**config.mk**
```make
export PLATFORM = asap7
export DESIGN_NAME = snake_ctrl_fsm
export DESIGN_NICKNAME = d
export VERILOG_FILES = /design/src/rtl/snake_ctrl_fsm.sv
export SDC_FILE = /design/constraint.sdc
export NUM_CORES = 1
export LEC_CHECK = 0
export BUFFER_PORTS_ARGS = -buffer_cell BUFx4_ASAP7_75t_R
export CAP_MARGIN = 20
export CORE_MARGIN = 1
export CORE_UTILIZATION = 30
export CORNER = TC
export DETAILED_ROUTE_END_ITERATION = 16
export SYNTH_ARGS = -nofsm -noshare
export SYNTH_HDL_FRONTEND = slang
export SYNTH_SLANG_ARGS = --single-unit
```
**constraint.sdc**
```tcl
# times in ps, capacitances in fF
create_clock -name clk -period 420 [get_ports clk]
set_input_delay 63 -clock clk [delete_from_list [all_inputs] [get_ports clk]]
set_output_delay 63 -clock clk [all_outputs]
set_load 1 [all_outputs]
```
**src/rtl/snake_ctrl_fsm.sv**
```systemverilog
// Snake game sequencer: IDLE/PLAY/DIE control, periodic move step, head/direction
// registers, wall and body collision detection, score and body-length counters.
module snake_ctrl_fsm #(
    parameter int unsigned STEP_CYC  = 6_250_000,
    parameter int unsigned DIE_CYC   = 25_000_000,
    parameter int unsigned X_MAX     = 40,
    parameter int unsigned Y_MAX     = 30,
    parameter int unsigned HEAD_X0   = 20,
    parameter int unsigned HEAD_Y0   = 15,
    parameter int unsigned INIT_LEN  = 3,
    parameter int unsigned LEN_MAX   = 31,
    parameter int unsigned SCORE_MAX = 999
) (
    input  logic       clk,
    input  logic       rst_n,
    input  logic       key_start,
    input  logic       key_up,
    input  logic       key_down,
    input  logic       key_left,
    input  logic       key_right,
    input  logic       body_hit,
    input  logic       body_add_sig,
    output logic [5:0] head_x,
    output logic [4:0] head_y,
    output logic       move_en,
    output logic [1:0] dir,
    output logic [1:0] game_state,
    output logic [9:0] score,
    output logic [4:0] body_len
);

    typedef enum logic [1:0] {
        ST_IDLE = 2'd0,
        ST_PLAY = 2'd1,
        ST_DIE  = 2'd2
    } state_e;

    typedef enum logic [1:0] {
        DIR_UP    = 2'd0,
        DIR_DOWN  = 2'd1,
        DIR_LEFT  = 2'd2,
        DIR_RIGHT = 2'd3
    } dir_e;

    localparam int unsigned STEP_W = (STEP_CYC > 1) ? $clog2(STEP_CYC) : 1;
    localparam int unsigned DIE_W  = (DIE_CYC > 1) ? $clog2(DIE_CYC) : 1;

    localparam logic [STEP_W-1:0] STEP_LAST = STEP_W'(STEP_CYC - 1);
    localparam logic [DIE_W-1:0]  DIE_LAST  = DIE_W'(DIE_CYC - 1);
    localparam logic [5:0]        X_LAST    = 6'(X_MAX - 1);
    localparam logic [4:0]        Y_LAST    = 5'(Y_MAX - 1);
    localparam logic [5:0]        X_START   = 6'(HEAD_X0);
    localparam logic [4:0]        Y_START   = 5'(HEAD_Y0);
    localparam logic [4:0]        LEN_START = 5'(INIT_LEN);
    localparam logic [4:0]        LEN_SAT   = 5'(LEN_MAX);
    localparam logic [9:0]        SCORE_SAT = 10'(SCORE_MAX);

    state_e            state_q, state_d;
    logic [5:0]        head_x_q, head_x_d;
    logic [4:0]        head_y_q, head_y_d;
    dir_e              dir_q, dir_d;
    dir_e              pend_q, pend_d;
    logic [9:0]        score_q, score_d;
    logic [4:0]        len_q, len_d;
    logic              move_en_q, move_en_d;
    logic [STEP_W-1:0] step_q, step_d;
    logic [DIE_W-1:0]  die_q, die_d;

    logic       key_valid;
    dir_e       key_dir;
    dir_e       dir_rev;
    logic       step_evt;
    logic       wall;
    logic [5:0] cand_x;
    logic [4:0] cand_y;

    // Only the highest-priority key of a simultaneous group is evaluated.
    always_comb begin
        key_valid = 1'b1;
        key_dir   = DIR_RIGHT;
        if (key_up) begin
            key_dir = DIR_UP;
        end else if (key_down) begin
            key_dir = DIR_DOWN;
        end else if (key_left) begin
            key_dir = DIR_LEFT;
        end else if (key_right) begin
            key_dir = DIR_RIGHT;
        end else begin
            key_valid = 1'b0;
        end
    end

    assign dir_rev  = dir_e'({dir_q[1], ~dir_q[0]});
    assign step_evt = (step_q == STEP_LAST);

    always_comb begin
        cand_x = head_x_q;
        cand_y = head_y_q;
        wall   = 1'b0;
        case (pend_q)
            DIR_UP: begin
                wall   = (head_y_q == 5'd0);
                cand_y = head_y_q - 5'd1;
            end
            DIR_DOWN: begin
                wall   = (head_y_q == Y_LAST);
                cand_y = head_y_q + 5'd1;
            end
            DIR_LEFT: begin
                wall   = (head_x_q == 6'd0);
                cand_x = head_x_q - 6'd1;
            end
            default: begin
                wall   = (head_x_q == X_LAST);
                cand_x = head_x_q + 6'd1;
            end
        endcase
    end

    always_comb begin
        state_d   = state_q;
        head_x_d  = head_x_q;
        head_y_d  = head_y_q;
        dir_d     = dir_q;
        pend_d    = pend_q;
        score_d   = score_q;
        len_d     = len_q;
        move_en_d = 1'b0;
        step_d    = step_q;
        die_d     = die_q;

        case (state_q)
            ST_IDLE: begin
                step_d = '0;
                die_d  = '0;
                if (key_start) begin
                    state_d  = ST_PLAY;
                    head_x_d = X_START;
                    head_y_d = Y_START;
                    dir_d    = DIR_RIGHT;
                    pend_d   = DIR_RIGHT;
                    score_d  = '0;
                    len_d    = LEN_START;
                end
            end

            ST_PLAY: begin
                die_d  = '0;
                step_d = step_evt ? '0 : step_q + 1'b1;

                if (key_valid && (key_dir != dir_rev)) begin
                    pend_d = key_dir;
                end

                if (body_add_sig) begin
                    if (score_q != SCORE_SAT) score_d = score_q + 10'd1;
                    if (len_q != LEN_SAT)     len_d   = len_q + 5'd1;
                end

                // A body collision outranks a coincident step: no move is made.
                if (body_hit) begin
                    state_d = ST_DIE;
                end else if (step_evt) begin
                    if (wall) begin
                        state_d = ST_DIE;
                    end else begin
                        head_x_d  = cand_x;
                        head_y_d  = cand_y;
                        dir_d     = pend_q;
                        move_en_d = 1'b1;
                    end
                end
            end

            ST_DIE: begin
                if (die_q == DIE_LAST) begin
                    state_d = ST_IDLE;
                    die_d   = '0;
                end else begin
                    die_d = die_q + 1'b1;
                end
            end

            default: begin
                state_d = ST_IDLE;
            end
        endcase
    end

    always_ff @(posedge clk or negedge rst_n) begin
        if (!rst_n) begin
            state_q   <= ST_IDLE;
            head_x_q  <= X_START;
            head_y_q  <= Y_START;
            dir_q     <= DIR_RIGHT;
            pend_q    <= DIR_RIGHT;
            score_q   <= '0;
            len_q     <= LEN_START;
            move_en_q <= 1'b0;
            step_q    <= '0;
            die_q     <= '0;
        end else begin
            state_q   <= state_d;
            head_x_q  <= head_x_d;
            head_y_q  <= head_y_d;
            dir_q     <= dir_d;
            pend_q    <= pend_d;
            score_q   <= score_d;
            len_q     <= len_d;
            move_en_q <= move_en_d;
            step_q    <= step_d;
            die_q     <= die_d;
        end
    end

    assign head_x     = head_x_q;
    assign head_y     = head_y_q;
    assign move_en    = move_en_q;
    assign dir        = dir_q;
    assign game_state = state_q;
    assign score      = score_q;
    assign body_len   = len_q;

endmodule

```
**asap7_excerpts/config.mk**
```make
# Some lines of asap7/config.mk
# A value set with ?= is a default, which the design's own settings replace.
export DONT_USE_CELLS          = *x1p*_ASAP7* *xp*_ASAP7*
export DONT_USE_CELLS          += SDF* ICG*
export IO_PLACER_H             ?= M4
export IO_PLACER_V             ?= M5
export MIN_ROUTING_LAYER       ?= M2
export MIN_CLK_ROUTING_LAYER   ?= M4
export MAX_ROUTING_LAYER       ?= M7
```
**asap7_excerpts/tech.lef**
```lef
# Some lines of asap7/lef/asap7_tech_1x_201209.lef
LAYER M1
  TYPE ROUTING ;
  DIRECTION VERTICAL ;
  PITCH 0.036 ;
  WIDTH 0.018 ;
END M1
LAYER M2
  TYPE ROUTING ;
  DIRECTION HORIZONTAL ;
  WIDTH 0.018 ;
  PITCH 0.045 0.036 ;
END M2
LAYER M3
  TYPE ROUTING ;
  DIRECTION VERTICAL ;
  PITCH 0.036 ;
  WIDTH 0.018 ;
END M3
LAYER M4
  TYPE ROUTING ;
  DIRECTION HORIZONTAL ;
  PITCH 0.048 ;
  WIDTH 0.024 ;
END M4
LAYER M5
  TYPE ROUTING ;
  DIRECTION VERTICAL ;
  PITCH 0.048 ;
  WIDTH 0.024 ;
END M5
LAYER M6
  TYPE ROUTING ;
  DIRECTION HORIZONTAL ;
  PITCH 0.064 ;
  WIDTH 0.032 ;
END M6
LAYER M7
  TYPE ROUTING ;
  DIRECTION VERTICAL ;
  PITCH 0.064 ;
  WIDTH 0.032 ;
  TYPE ROUTING ;
  DIRECTION VERTICAL ;
END M7
# Some lines of asap7/lef/asap7sc7p5t_28_R_1x_220121a.lef
SITE asap7sc7p5t
  CLASS CORE ;
  SIZE 0.054 BY 0.270 ;
END asap7sc7p5t
```
**asap7_excerpts/setRC.tcl**
```tcl
# Some lines of asap7/setRC.tcl
# Resistance in kohm and capacitance in fF, per um of wire. Final timing uses extracted values instead.
set_layer_rc -layer M2 -resistance 4.62311E-02 -capacitance 1.84542E-01
set_layer_rc -layer M3 -resistance 3.63251E-02 -capacitance 1.53955E-01
set_layer_rc -layer M4 -resistance 2.03083E-02 -capacitance 1.89434E-01
set_layer_rc -layer M5 -resistance 1.93005E-02 -capacitance 1.71593E-01
set_layer_rc -layer M6 -resistance 1.18619E-02 -capacitance 1.76146E-01
set_layer_rc -layer M7 -resistance 1.25311E-02 -capacitance 1.47030E-01
set_wire_rc -signal -resistance 3.23151E-02 -capacitance 1.73323E-01
set_wire_rc -clock -resistance 5.13971E-02 -capacitance 1.44549E-01
```
**asap7_excerpts/cells.lib**
```liberty
/* Parts of the Liberty data used for synthesis and timing (excerpt, values as in the source).
   Cells: for some kinds of gate, the type with the most total area after synthesis of run 1. It
   also covers part of the worst setup path after layout of run 1. Delay tables are given for some
   arcs of that path. Where several tables fit an arc's edges, the slowest sets its delay; tables
   that set no delay on this path are left out. Further tables are examples, with their first few
   index points only. All files have the units and conditions of the first. Everything else is left
   out. */
/* asap7/lib/NLDM/asap7sc7p5t_AO_RVT_TT_nldm_211120.lib.gz */
library (asap7sc7p5t_AO_RVT_TT_nldm_211120) {
  delay_model : table_lookup;
  capacitive_load_unit (1,ff);
  leakage_power_unit : "1pW";
  time_unit : "1ps";
  voltage_unit : "1V";
  input_threshold_pct_fall : 50;
  input_threshold_pct_rise : 50;
  nom_temperature : 25;
  nom_voltage : 0.7;
  output_threshold_pct_fall : 50;
  output_threshold_pct_rise : 50;
  slew_lower_threshold_pct_fall : 10;
  slew_lower_threshold_pct_rise : 10;
  slew_upper_threshold_pct_fall : 90;
  slew_upper_threshold_pct_rise : 90;
  operating_conditions (PVT_0P7V_25C) {
    process : 1;
    temperature : 25;
    voltage : 0.7;
  }
  cell (AO21x1_ASAP7_75t_R) {
    area : 0.08748;
    leakage_power () {
      value : 121.333;
    }
    pin (Y) {
      direction : output;
      function : "(A1 * A2) + (B)";
    }
    pin (A1) {
      direction : input;
      capacitance : 0.556025;
    }
    pin (A2) {
      direction : input;
      capacitance : 0.57002;
    }
    pin (B) {
      direction : input;
      capacitance : 0.570737;
    }
  }
}
/* asap7/lib/NLDM/asap7sc7p5t_INVBUF_RVT_TT_nldm_220122.lib.gz */
library (asap7sc7p5t_INVBUF_RVT_TT_nldm_211120) {
  cell (INVx1_ASAP7_75t_R) {
    area : 0.04374;
    leakage_power () {
      value : 51.1588;
    }
    pin (Y) {
      direction : output;
      function : "!A";
    }
    pin (A) {
      direction : input;
      capacitance : 0.619928;
    }
  }
}
/* asap7/lib/NLDM/asap7sc7p5t_OA_RVT_TT_nldm_211120.lib.gz */
library (asap7sc7p5t_OA_RVT_TT_nldm_211120) {
  lu_table_template (delay_template_7x7_x1) {
    variable_1 : input_net_transition;
    variable_2 : total_output_net_capacitance;
  }
  cell (OAI21x1_ASAP7_75t_R) {
    area : 0.11664;
    leakage_power () {
      value : 140.085;
    }
    pin (Y) {
      direction : output;
      function : "(!A1 * !A2) + (!B)";
      timing () {
        related_pin : "B";
        timing_sense : negative_unate;
        timing_type : combinational;
        when : "(!A1 * A2)";
        cell_rise (delay_template_7x7_x1) {
          index_1 ("5, 10, 20, 40, 80, 160, 320");
          index_2 ("0.72, 1.44, 2.88, 5.76, 11.52, 23.04, 46.08");
          values ( \
            "5.88369, 7.38164, 10.3578, 16.1743, 27.6714, 50.6539, 96.2304", \
            "7.60253, 9.22537, 12.1412, 17.976, 29.5605, 52.441, 97.9558", \
            "10.0604, 12.2765, 15.8883, 21.7398, 33.3176, 56.1454, 101.611", \
            "13.3827, 16.5399, 21.5145, 29.0774, 40.9278, 63.4128, 109.339", \
            "17.9001, 22.2885, 29.1687, 39.7426, 55.1024, 79.0053, 123.973", \
            "23.9921, 30.0369, 39.4875, 54.3169, 75.889, 107.361, 154.853", \
            "32.6278, 40.5544, 53.4187, 73.6242, 103.975, 147.918, 211.22" \
          );
        }
      }
    }
    pin (A1) {
      direction : input;
      capacitance : 1.1124;
    }
    pin (A2) {
      direction : input;
      capacitance : 0.952497;
    }
    pin (B) {
      direction : input;
      capacitance : 1.25069;
    }
  }
}
/* asap7/lib/NLDM/asap7sc7p5t_SEQ_RVT_TT_nldm_220123.lib */
library (asap7sc7p5t_SEQ_RVT_TT_nldm_220123) {
  lu_table_template (delay_template_7x7) {
    variable_1 : input_net_transition;
    variable_2 : total_output_net_capacitance;
  }
  power_lut_template (passive_power_template_7x1) {
    variable_1 : input_transition_time;
  }
  cell (DFFASRHQNx1_ASAP7_75t_R) {
    area : 0.37908;
    leakage_power () {
      value : 288.555;
    }
    pin (QN) {
      direction : output;
      function : "IQN";
      timing () {
        related_pin : "CLK";
        timing_sense : non_unate;
        timing_type : rising_edge;
        cell_fall (delay_template_7x7) {
          index_1 ("5, 10, 20, 40, 80, 160, 320");
          index_2 ("0.72, 1.44, 2.88, 5.76, 11.52, 23.04, 46.08");
          values ( \
            "52.3163, 58.133, 67.2161, 80.6453, 102.26, 141.037, 216.121", \
            "54.0278, 59.8579, 68.9454, 82.3745, 103.994, 142.767, 217.848", \
            "57.3852, 63.2169, 72.3062, 85.7377, 107.359, 146.133, 221.215", \
            "63.0432, 68.8819, 77.9739, 91.4094, 113.046, 151.79, 226.828", \
            "71.2421, 77.1001, 86.1947, 99.6339, 121.274, 160.028, 235.072", \
            "82.509, 88.3227, 97.4044, 110.844, 132.466, 171.227, 246.26", \
            "97.6352, 103.419, 112.47, 125.896, 147.549, 186.348, 261.403" \
          );
        }
      }
    }
    pin (CLK) {
      direction : input;
      capacitance : 0.462899;
      internal_power () {
        when : "(!D * !RESETN * !SETN * !QN)";
        rise_power (passive_power_template_7x1) {
          index_1 ("5, 10, 20");
          values ( \
            "0.267014, 0.264108, 0.259228" \
          );
        }
      }
    }
    pin (D) {
      direction : input;
      capacitance : 0.561679;
    }
    pin (RESETN) {
      direction : input;
      capacitance : 0.73979;
    }
    pin (SETN) {
      direction : input;
      capacitance : 1.07945;
    }
    ff (IQN,IQNN) {
      clear : "!SETN";
      clocked_on : "CLK";
      next_state : "!D";
      preset : "!RESETN";
    }
  }
}
/* asap7/lib/NLDM/asap7sc7p5t_SIMPLE_RVT_TT_nldm_211120.lib.gz */
library (asap7sc7p5t_SIMPLE_RVT_TT_nldm_211120) {
  lu_table_template (delay_template_7x7_x1) {
    variable_1 : input_net_transition;
    variable_2 : total_output_net_capacitance;
  }
  power_lut_template (power_template_7x7_x1) {
    variable_1 : input_transition_time;
    variable_2 : total_output_net_capacitance;
  }
  cell (OR3x1_ASAP7_75t_R) {
    area : 0.08748;
    leakage_power () {
      value : 98.7865;
    }
    pin (Y) {
      direction : output;
      function : "(A) + (B) + (C)";
      internal_power () {
        related_pin : "C";
        rise_power (power_template_7x7_x1) {
          index_1 ("5, 10, 20");
          index_2 ("0.72, 1.44");
          values ( \
            "0.0965984, 0.10064", \
            "0.0930368, 0.0970033", \
            "0.0893297, 0.0924312" \
          );
        }
      }
    }
    pin (A) {
      direction : input;
      capacitance : 0.591509;
    }
    pin (B) {
      direction : input;
      capacitance : 0.553062;
    }
    pin (C) {
      direction : input;
      capacitance : 0.553348;
    }
  }
  cell (OR4x1_ASAP7_75t_R) {
    area : 0.10206;
    pin (Y) {
      direction : output;
      function : "(A) + (B) + (C) + (D)";
      timing () {
        related_pin : "C";
        timing_sense : positive_unate;
        timing_type : combinational;
        cell_fall (delay_template_7x7_x1) {
          index_1 ("5, 10, 20, 40, 80, 160, 320");
          index_2 ("0.72, 1.44, 2.88, 5.76, 11.52, 23.04, 46.08");
          values ( \
            "35.9731, 40.037, 46.6531, 57.6871, 77.3839, 115.103, 189.812", \
            "37.0221, 41.0928, 47.6996, 58.7343, 78.4318, 116.153, 190.878", \
            "39.0437, 43.1296, 49.7185, 60.7637, 80.4681, 118.192, 192.902", \
            "42.902, 46.9748, 53.553, 64.5761, 84.3151, 121.999, 196.723", \
            "48.9047, 53.1594, 59.9944, 71.2785, 91.1183, 128.847, 203.599", \
            "57.799, 62.252, 69.3914, 80.9664, 101.113, 139.253, 214.079", \
            "72.4638, 77.395, 85.0351, 97.0847, 117.632, 155.857, 231.049" \
          );
        }
      }
    }
    pin (A) {
      direction : input;
      capacitance : 0.596175;
    }
    pin (B) {
      direction : input;
      capacitance : 0.551855;
    }
    pin (C) {
      direction : input;
      capacitance : 0.547777;
    }
    pin (D) {
      direction : input;
      capacitance : 0.567232;
    }
  }
}
```
### Cells and area after synthesis of run 1, for the excerpt's cell types

Cells by type
* DFFASRHQNx1: number 81, total area 30.705 um^2
* OR3x1: number 39, total area 3.412 um^2
* OAI21x1: number 28, total area 3.266 um^2
* INVx1: number 66, total area 2.887 um^2
* AO21x1: number 32, total area 2.799 um^2
* OR4x1: number 13, total area 1.327 um^2
* other types (30): number 276, total area 29.233 um^2
* total: number 535, total area 73.629 um^2

### Slew, load and delay along the final worst setup path of run 1

Extracted parasitics: loads include the wires, and delays are computed at the effective capacitance, not at the whole load.

* kind: register -> register
* launch clock arrival: 63.2 ps

Arc by arc
* DFFASRHQNx1: timing arc CLK -> QN, transitions rise -> fall, input wire delay 0.0 ps, input transition 23.7 ps, fanout 5, output load 3.99 fF, arc delay 78.4 ps
* OR4x1: timing arc A -> Y, transitions fall -> fall, input wire delay 0.2 ps, input transition 46.9 ps, fanout 4, output load 3.37 fF, arc delay 54.5 ps
* OR5x1: timing arc D -> Y, transitions fall -> fall, input wire delay 0.4 ps, input transition 33.5 ps, fanout 8, output load 5.83 fF, arc delay 73.6 ps
* OR4x1: timing arc C -> Y, transitions fall -> fall, input wire delay 1.1 ps, input transition 53.1 ps, fanout 3, output load 2.40 fF, arc delay 53.4 ps
* OR3x1: timing arc C -> Y, transitions fall -> fall, input wire delay 0.1 ps, input transition 26.7 ps, fanout 2, output load 1.60 fF, arc delay 36.6 ps
* OR5x1: timing arc E -> Y, transitions fall -> fall, input wire delay 0.1 ps, input transition 18.6 ps, fanout 1, output load 1.31 fF, arc delay 51.8 ps
* OAI21x1: timing arc B -> Y, transitions fall -> rise, input wire delay 0.1 ps, input transition 20.8 ps, fanout 1, output load 0.75 fF, arc delay 10.3 ps

* arrival time: 423.8 ps
* data required time: 468.0 ps
* slack: 44.1 ps

==> results of run 1 <==
-- worst paths after layout --
kind	from	cells after the start	slack, ps	to
worst max-delay path	die_q[0]	6	44	die_q[24]
worst min-delay path	rst_n	1	15	die_q[14]
worst max register to register	die_q[0]	6	44	die_q[24]
worst min register to register	die_q[24]	1	57	die_q[24]
max in group asynchronous	rst_n	2	302	step_q[11]
min in group clk	key_up	3	37	pend_q[1]
-- critical path, delay by kind of cell (launching register included) --
| family | cells | cell delay, ps |
|---|---|---|
| flops | 1 | 78 |
| compound gates | 1 | 10 |
| simple gates | 5 | 270 |
-- synth_stat cells, types with 2 or more instances --
library cell	count
OR4x1	13
AND2x2	19
AO22x1	5
OAI22x1	2
OR2x4	3
OA21x2	24
OR4x2	3
AOI211x1	2
DFFASRHQNx1	81
OR3x1	39
BUFx2	22
OR5x1	9
BUFx6f	4
AOI21x1	13
AOI221x1	2
AO32x1	3
FAx1	3
NOR3x1	5
AOI22x1	6
NAND2x1	26
OR2x2	12
OA211x2	11
XNOR2x2	12
INVx1	66
NOR2x1	29
AND4x1	14
AO21x1	32
OAI21x1	28
AND3x1	31
XOR2x2	3
AND5x1	8
-- logic make-up (layout without fill, tap and decap cells) --
family	after synthesis	count (layout)
AND/OR/NAND/NOR	212	212
XOR/XNOR	15	15
AO/OA/AOI/OAI	130	130
adder cells (fa/ha/maj)	3	3
buffers and inverters	93	131
flip-flops	81	81
other	1	81
-- placed cells by master, fill, tap and decap left out, types with 5 or more instances in the layout --
master,n
AO22x1,5
OR5x1,9
BUFx4,48
OR3x1,39
NOR3x1,5
AND5x1,8
OR2x2,12
NOR2x1,29
BUFx3,12
AND4x1,14
DFFASRHQNx1,81
AOI22x1,6
AOI21x1,13
OR4x1,13
AND2x2,19
OAI21x1,28
OA21x2,24
AO21x1,32
XNOR2x2,12
AND3x1,31
OA211x2,11
INVx1,66
NAND2x1,26
TIEHIx1,81
-- through the flow --
| stage | hold slack (ps) | worst slack, ps |
|---|---|---|
| 5_1_grt | 17.3 | 33.3 |
| 4_1_cts | 25.1 | 43.5 |
| 2_1_floorplan | 36.3 | 26.7 |
| 6_report | 15.2 | 44.1 |
| 3_3_place_gp | 56.7 | 43.0 |
| 3_5_place_dp | 58.3 | 39.2 |
-- layer usage --
metal,vias up,share of wire [%]
M7,-,0
M6,0,0
M5,0,2.0
M4,27,6.9
M3,236,48
M2,3033,43
M1,2012,-
-- power breakdown --
| group | leakage [nW] | switching [W] | total (W) | internal, W |
|---|---|---|---|---|
| Combinational | 50.1 | 0.000166 | 0.000272 | 0.000106 |
| Clock | 1.61 | 0.0000768 | 0.000129 | 0.0000518 |
| Sequential | 12.3 | 0.0000197 | 0.000187 | 0.000167 |
-- final cells by class --
| cell class | instances | share of cell area, % |
|---|---|---|
| sequential | 81 | 36.3 |
| multi-input combinational | 360 | 44.6 |
| inverter | 66 | 3.41 |
| timing repair buffer | 51 | 5.95 |
| clock inverter | 3 | 0.259 |
| tap | 114 | 3.93 |
| clock buffer | 11 | 1.38 |
| tie | 81 | 4.19 |
-- registers in the layout (all words and copies together), names as in the netlist --
signal	cells
head_x	6
body_len	5
dir	2
head_y	5
score	10
game_state	2
move_en	1
die_q	25
step_q	23
pend_q	2
==> results.sh, run 1 <==
export IMPL_grt_max_degree=59
export IMPL_grt_m2_usage_pct=14.5
export IMPL_synth_fa_ha_area_share_pct=0.832
export IMPL_routed_wl_um=1440
export IMPL_drt_iter0_markers=125
export IMPL_dpl_instance_area_um2=83.2
export IMPL_status="completed"
export IMPL_synthArstFlopShare_pct=100
export IMPL_cts_max_level=3
export IMPL_area_growth_syn_to_layout_pct=14.9
export IMPL_wl_m3_um=688
export IMPL_numPortBuffers=39
export IMPL_crit_chain="OR4x1 -> OR5x1 -> OR4x1 -> OR3x1 -> OR5x1 -> OAI21x1"
export IMPL_design_area_um2=84.6
export IMPL_rsz0062_at_grt="no"
export IMPL_wl_m4_um=99
export IMPL_power_density_nw_per_um2=6940
export IMPL_post_route_util_pct=35.2
export IMPL_cp_max_fo=8
export IMPL_wl_per_cell_um=1.87
export IMPL_grt_overflow=0
export IMPL_synthFlopType="DFFASRHQNx1"
export IMPL_seqCellArea_um2=30.7
export IMPL_drv_cap=0
export IMPL_ys_types=36
export IMPL_nets=662
export IMPL_ys_ff_latch=81
export IMPL_synth_xor_area_share_pct=3.27
export IMPL_finalPower_w=0.000587
export IMPL_maxSlewHeadroom_pct=42.0
export IMPL_synth_yosys_warnings=1
export IMPL_cts_clk_slew_worst_paths_ps=24
export IMPL_synth_comb_area_leader="simple AND/OR/NAND/NOR gates"
export IMPL_dp_hpwl_um=1020
export IMPL_setup_violations=0
export IMPL_grtUsageTotal_pct=5.85
export IMPL_die_width_um=17.7
export IMPL_wl_m2_um=619
export IMPL_start_util_pct=30.7
export IMPL_end_kind="register"
export IMPL_synth_compound_area_share_pct=19.9
export IMPL_post_cts_resized=0
export IMPL_crit_path_start_kind="register"
export IMPL_num_vias=5308
export IMPL_vias_per_cell=6.92
export IMPL_final_antenna_net_count=0
export IMPL_yosysTopAreaCellShare_pct=41.7
export IMPL_clock_sinks=81
export IMPL_core_area_um2=240
export IMPL_arrival_ps=424
export IMPL_numCtsBuffers=9
export IMPL_grt_pass1_wl_um=2360
export IMPL_drcViolationCount=0
export IMPL_synth_area_um2=73.6
export IMPL_synth_area_leaders="DFFASRHQNx1 42%, OR3x1 4.6%, OAI21x1 4.4%"
export IMPL_drive_gt1_share_pct=23.6
export IMPL_tns_ps=0
export IMPL_first_pass_iters=3
export IMPL_skew_ps=4.31
export IMPL_crit_slowest_cell="DFFASRHQNx1"
export IMPL_gp_congestion=0.531
export IMPL_fin_crit_ps=376
export IMPL_ir_drop_v=0.00223
export IMPL_synthCells=535
export IMPL_cts_tree="built"
export IMPL_tightest_slew_ps=186
export IMPL_cp_required_ps=468
export IMPL_drv_slew=0
export IMPL_grt_pass1_vias=4856
export IMPL_rows=57
export IMPL_postSynthAreaPerCell_um2=0.138
export IMPL_ios=40
export IMPL_fillerInstances=1132
export IMPL_dp_cells=753
export IMPL_fmax_mhz=2660
export IMPL_postCtsSetupBuffers=0
export IMPL_diodes=0
export IMPL_worstHoldPathType="input port to asynchronous set/reset pin"
export IMPL_clock_path_buffers=2
export IMPL_grt_busiest_layer="M2"
export IMPL_ctsHoldBuffers=0
export IMPL_critPathKind="register to register"
export IMPL_fp_dieH_um=17.7
export IMPL_worstSkewPairLatency_ps=64
export IMPL_m4_usage_pct=1.45
export IMPL_die_area_um2=312
export IMPL_hold_viol=0
export IMPL_multiInputGateArea_um2=37.7
export IMPL_leakage_nw=64.0
export IMPL_ys_seq_area_share_pct=41.7
export IMPL_slowest_delay_ps=78
export IMPL_yosys_area_share_simple_pct=27.2
export IMPL_instances_no_fill=767
export IMPL_use_m3_pct=11.1
export IMPL_yosysTopAreaCell="DFFASRHQNx1"
export IMPL_fin_crit_sh_pct=89.5
export IMPL_clockRootBuffer="BUFx4"
(Power assumes the default switching activity.)
==> run 2: changes to the inputs <==
--- a/config.mk
+++ b/config.mk
@@ -11,6 +11,7 @@
 export CORE_UTILIZATION = 30
 export CORNER = TC
 export DETAILED_ROUTE_END_ITERATION = 16
+export PLACE_DENSITY = 0.53
 export SYNTH_ARGS = -nofsm -noshare
 export SYNTH_HDL_FRONTEND = slang
 export SYNTH_SLANG_ARGS = --single-unit
==> run 2 against run 1 <==
Against the previous run: first-iteration DRC count is 60% higher; via count is 0.92% lower; global-route usage is 0.17 points higher; sequential power hardly changed; design area is 0.64% higher; combinational power is 3% higher; count of clock-buffer cells in the layout is 1 higher; largest power group unchanged; setup slack worse by 5.7 ps; register-to-register slack worse by 6 ps; critical path depth stayed put.
==> results.sh, run 2 (synthesized netlist as in run 1, its figures left out) <==
export IMPL_hold_viol=0
export IMPL_cp_max_fo=8
export IMPL_wl_m3_um=757
export IMPL_grt_overflow=0
export IMPL_first_pass_iters=3
export IMPL_ctsHoldBuffers=0
export IMPL_path_depth=6
export IMPL_fmax_mhz=2620
export IMPL_end_kind="register"
export IMPL_postCtsSetupBuffers=0
export IMPL_clock_path_buffers=2
export IMPL_diodes=0
export IMPL_layout_common_cells="81 x DFFASRHQNx1, 81 x TIEHIx1, 66 x INVx1"
export IMPL_power_density_nw_per_um2=7110
export IMPL_slowest_delay_ps=77
export IMPL_worstSkewPairLatency_ps=65
export IMPL_start_util_pct=30.7
export IMPL_dp_hpwl_um=1070
export IMPL_design_area_um2=85.1
export IMPL_cts_max_level=3
export IMPL_die_area_um2=312
export IMPL_core_area_um2=240
export IMPL_grt_pass1_wl_um=2450
export IMPL_grtUsageTotal_pct=6.02
export IMPL_cp_required_ps=467
export IMPL_drive_gt1_share_pct=23.8
export IMPL_drv_slew=0
export IMPL_status="completed"
export IMPL_fin_crit_sh_pct=90.8
export IMPL_clock_sinks=81
export IMPL_ir_drop_v=0.00230
export IMPL_fin_crit_ps=382
export IMPL_drt_iter0_markers=200
export IMPL_num_vias=5259
export IMPL_crit_path_start_kind="register"
export IMPL_grt_pass1_vias=5097
export IMPL_area_growth_syn_to_layout_pct=15.6
export IMPL_crit_chain="OR4x1 -> OR5x1 -> OR4x1 -> OR3x1 -> OR5x1 -> OAI21x1"
export IMPL_numPortBuffers=39
export IMPL_drcViolationCount=0
export IMPL_tightest_slew_ps=257
export IMPL_cts_clk_slew_worst_paths_ps=26
export IMPL_arrival_ps=428
export IMPL_wl_per_cell_um=1.93
export IMPL_critPathKind="register to register"
export IMPL_rows=57
export IMPL_worstHoldPathType="input port to asynchronous set/reset pin"
export IMPL_cp_num_buf_inv=0
export IMPL_skew_ps=5.01
export IMPL_largest_reg_flops=25
export IMPL_crit_family="simple AND/OR/NAND/NOR gates"
export IMPL_fp_dieH_um=17.7
export IMPL_routed_wl_um=1490
export IMPL_dpl_instance_area_um2=83.3
export IMPL_reg2reg_depth=6
export IMPL_finalPower_w=0.000605
export IMPL_gp_congestion=0.536
export IMPL_rsz0062_at_grt="no"
export IMPL_tns_ps=0
export IMPL_leakage_nw=64.5
export IMPL_maxUsedRoutingLayer="M5"
export IMPL_wl_m4_um=86
export IMPL_maxSlewHeadroom_pct=19.5
export IMPL_numCtsBuffers=9
export IMPL_clockRootBuffer="BUFx4"
export IMPL_drv_cap=0
export IMPL_crit_slowest_cell="DFFASRHQNx1"
export IMPL_cts_tree="built"
export IMPL_fillerInstances=1155
export IMPL_setup_violations=0
export IMPL_die_width_um=17.7
export IMPL_final_antenna_net_count=0
export IMPL_post_cts_resized=0
export IMPL_wl_m2_um=615
export IMPL_nets=663
export IMPL_vias_per_cell=6.84
export IMPL_top_register="die_q"
export IMPL_grt_max_degree=82
export IMPL_ios=40
[run 2: cell types whose count changed in the layout (fill, tap and decap cells not counted), sizes merged]
cell / before / now
BUF: 62 / 64
CKINVDC: 0 / 1
INV: 69 / 68
[run 2: through the flow]
step	setup slack, ps	std cells	utilization (%)	hold WS [ps]
after floorplan	26.7	615	-	36.3
after global placement	44.3	754	34.7	57.4
after detailed placement	40.7	754	34.7	56.9
after CTS	41.0	769	35.4	32.4
after global routing	30.3	769	35.4	30.1
final	38.5	769	35.4	14.7
[run 2: area by class of cell]
type / instances / area [µm²] / area share (%)
Clock inverter: 3 / 0.496 / 0.582
Tie cell: 81 / 3.54 / 4.16
Inverter: 66 / 2.89 / 3.39
Clock buffer: 12 / 1.34 / 1.58
Multi-Input combinational cell: 360 / 37.7 / 44.3
Timing Repair Buffer: 52 / 5.12 / 6.01
Sequential cell: 81 / 30.7 / 36.1
Tap cell: 114 / 3.32 / 3.91
[run 2: per-layer routing]
metal  global-route usage (%)  vias up
M7                          0        -
M6                          0        0
M5                       1.52        0
M4                       1.58       32
M3                       12.4      197
M2                       13.8     3015
M1                          -     2015
[run 2: worst paths after layout]
path / start / end / slack (ps)
worst max-delay path: die_q[3] / die_q[24] / 38
worst min-delay path: rst_n / score[5] / 15
worst max register to register: die_q[3] / die_q[24] / 38
worst min register to register: die_q[24] / die_q[24] / 56
max in group asynchronous: rst_n / head_x[4] / 292
min in group clk: key_up / pend_q[1] / 36
[run 2: power by group]
group | leakage (nW) | switching, W | internal [W]
Combinational | 50.2 | 0.000171 | 0.000108
Clock | 1.97 | 0.0000811 | 0.0000608
Sequential | 12.3 | 0.0000178 | 0.000167
Total | 64.5 | 0.000269 | 0.000336
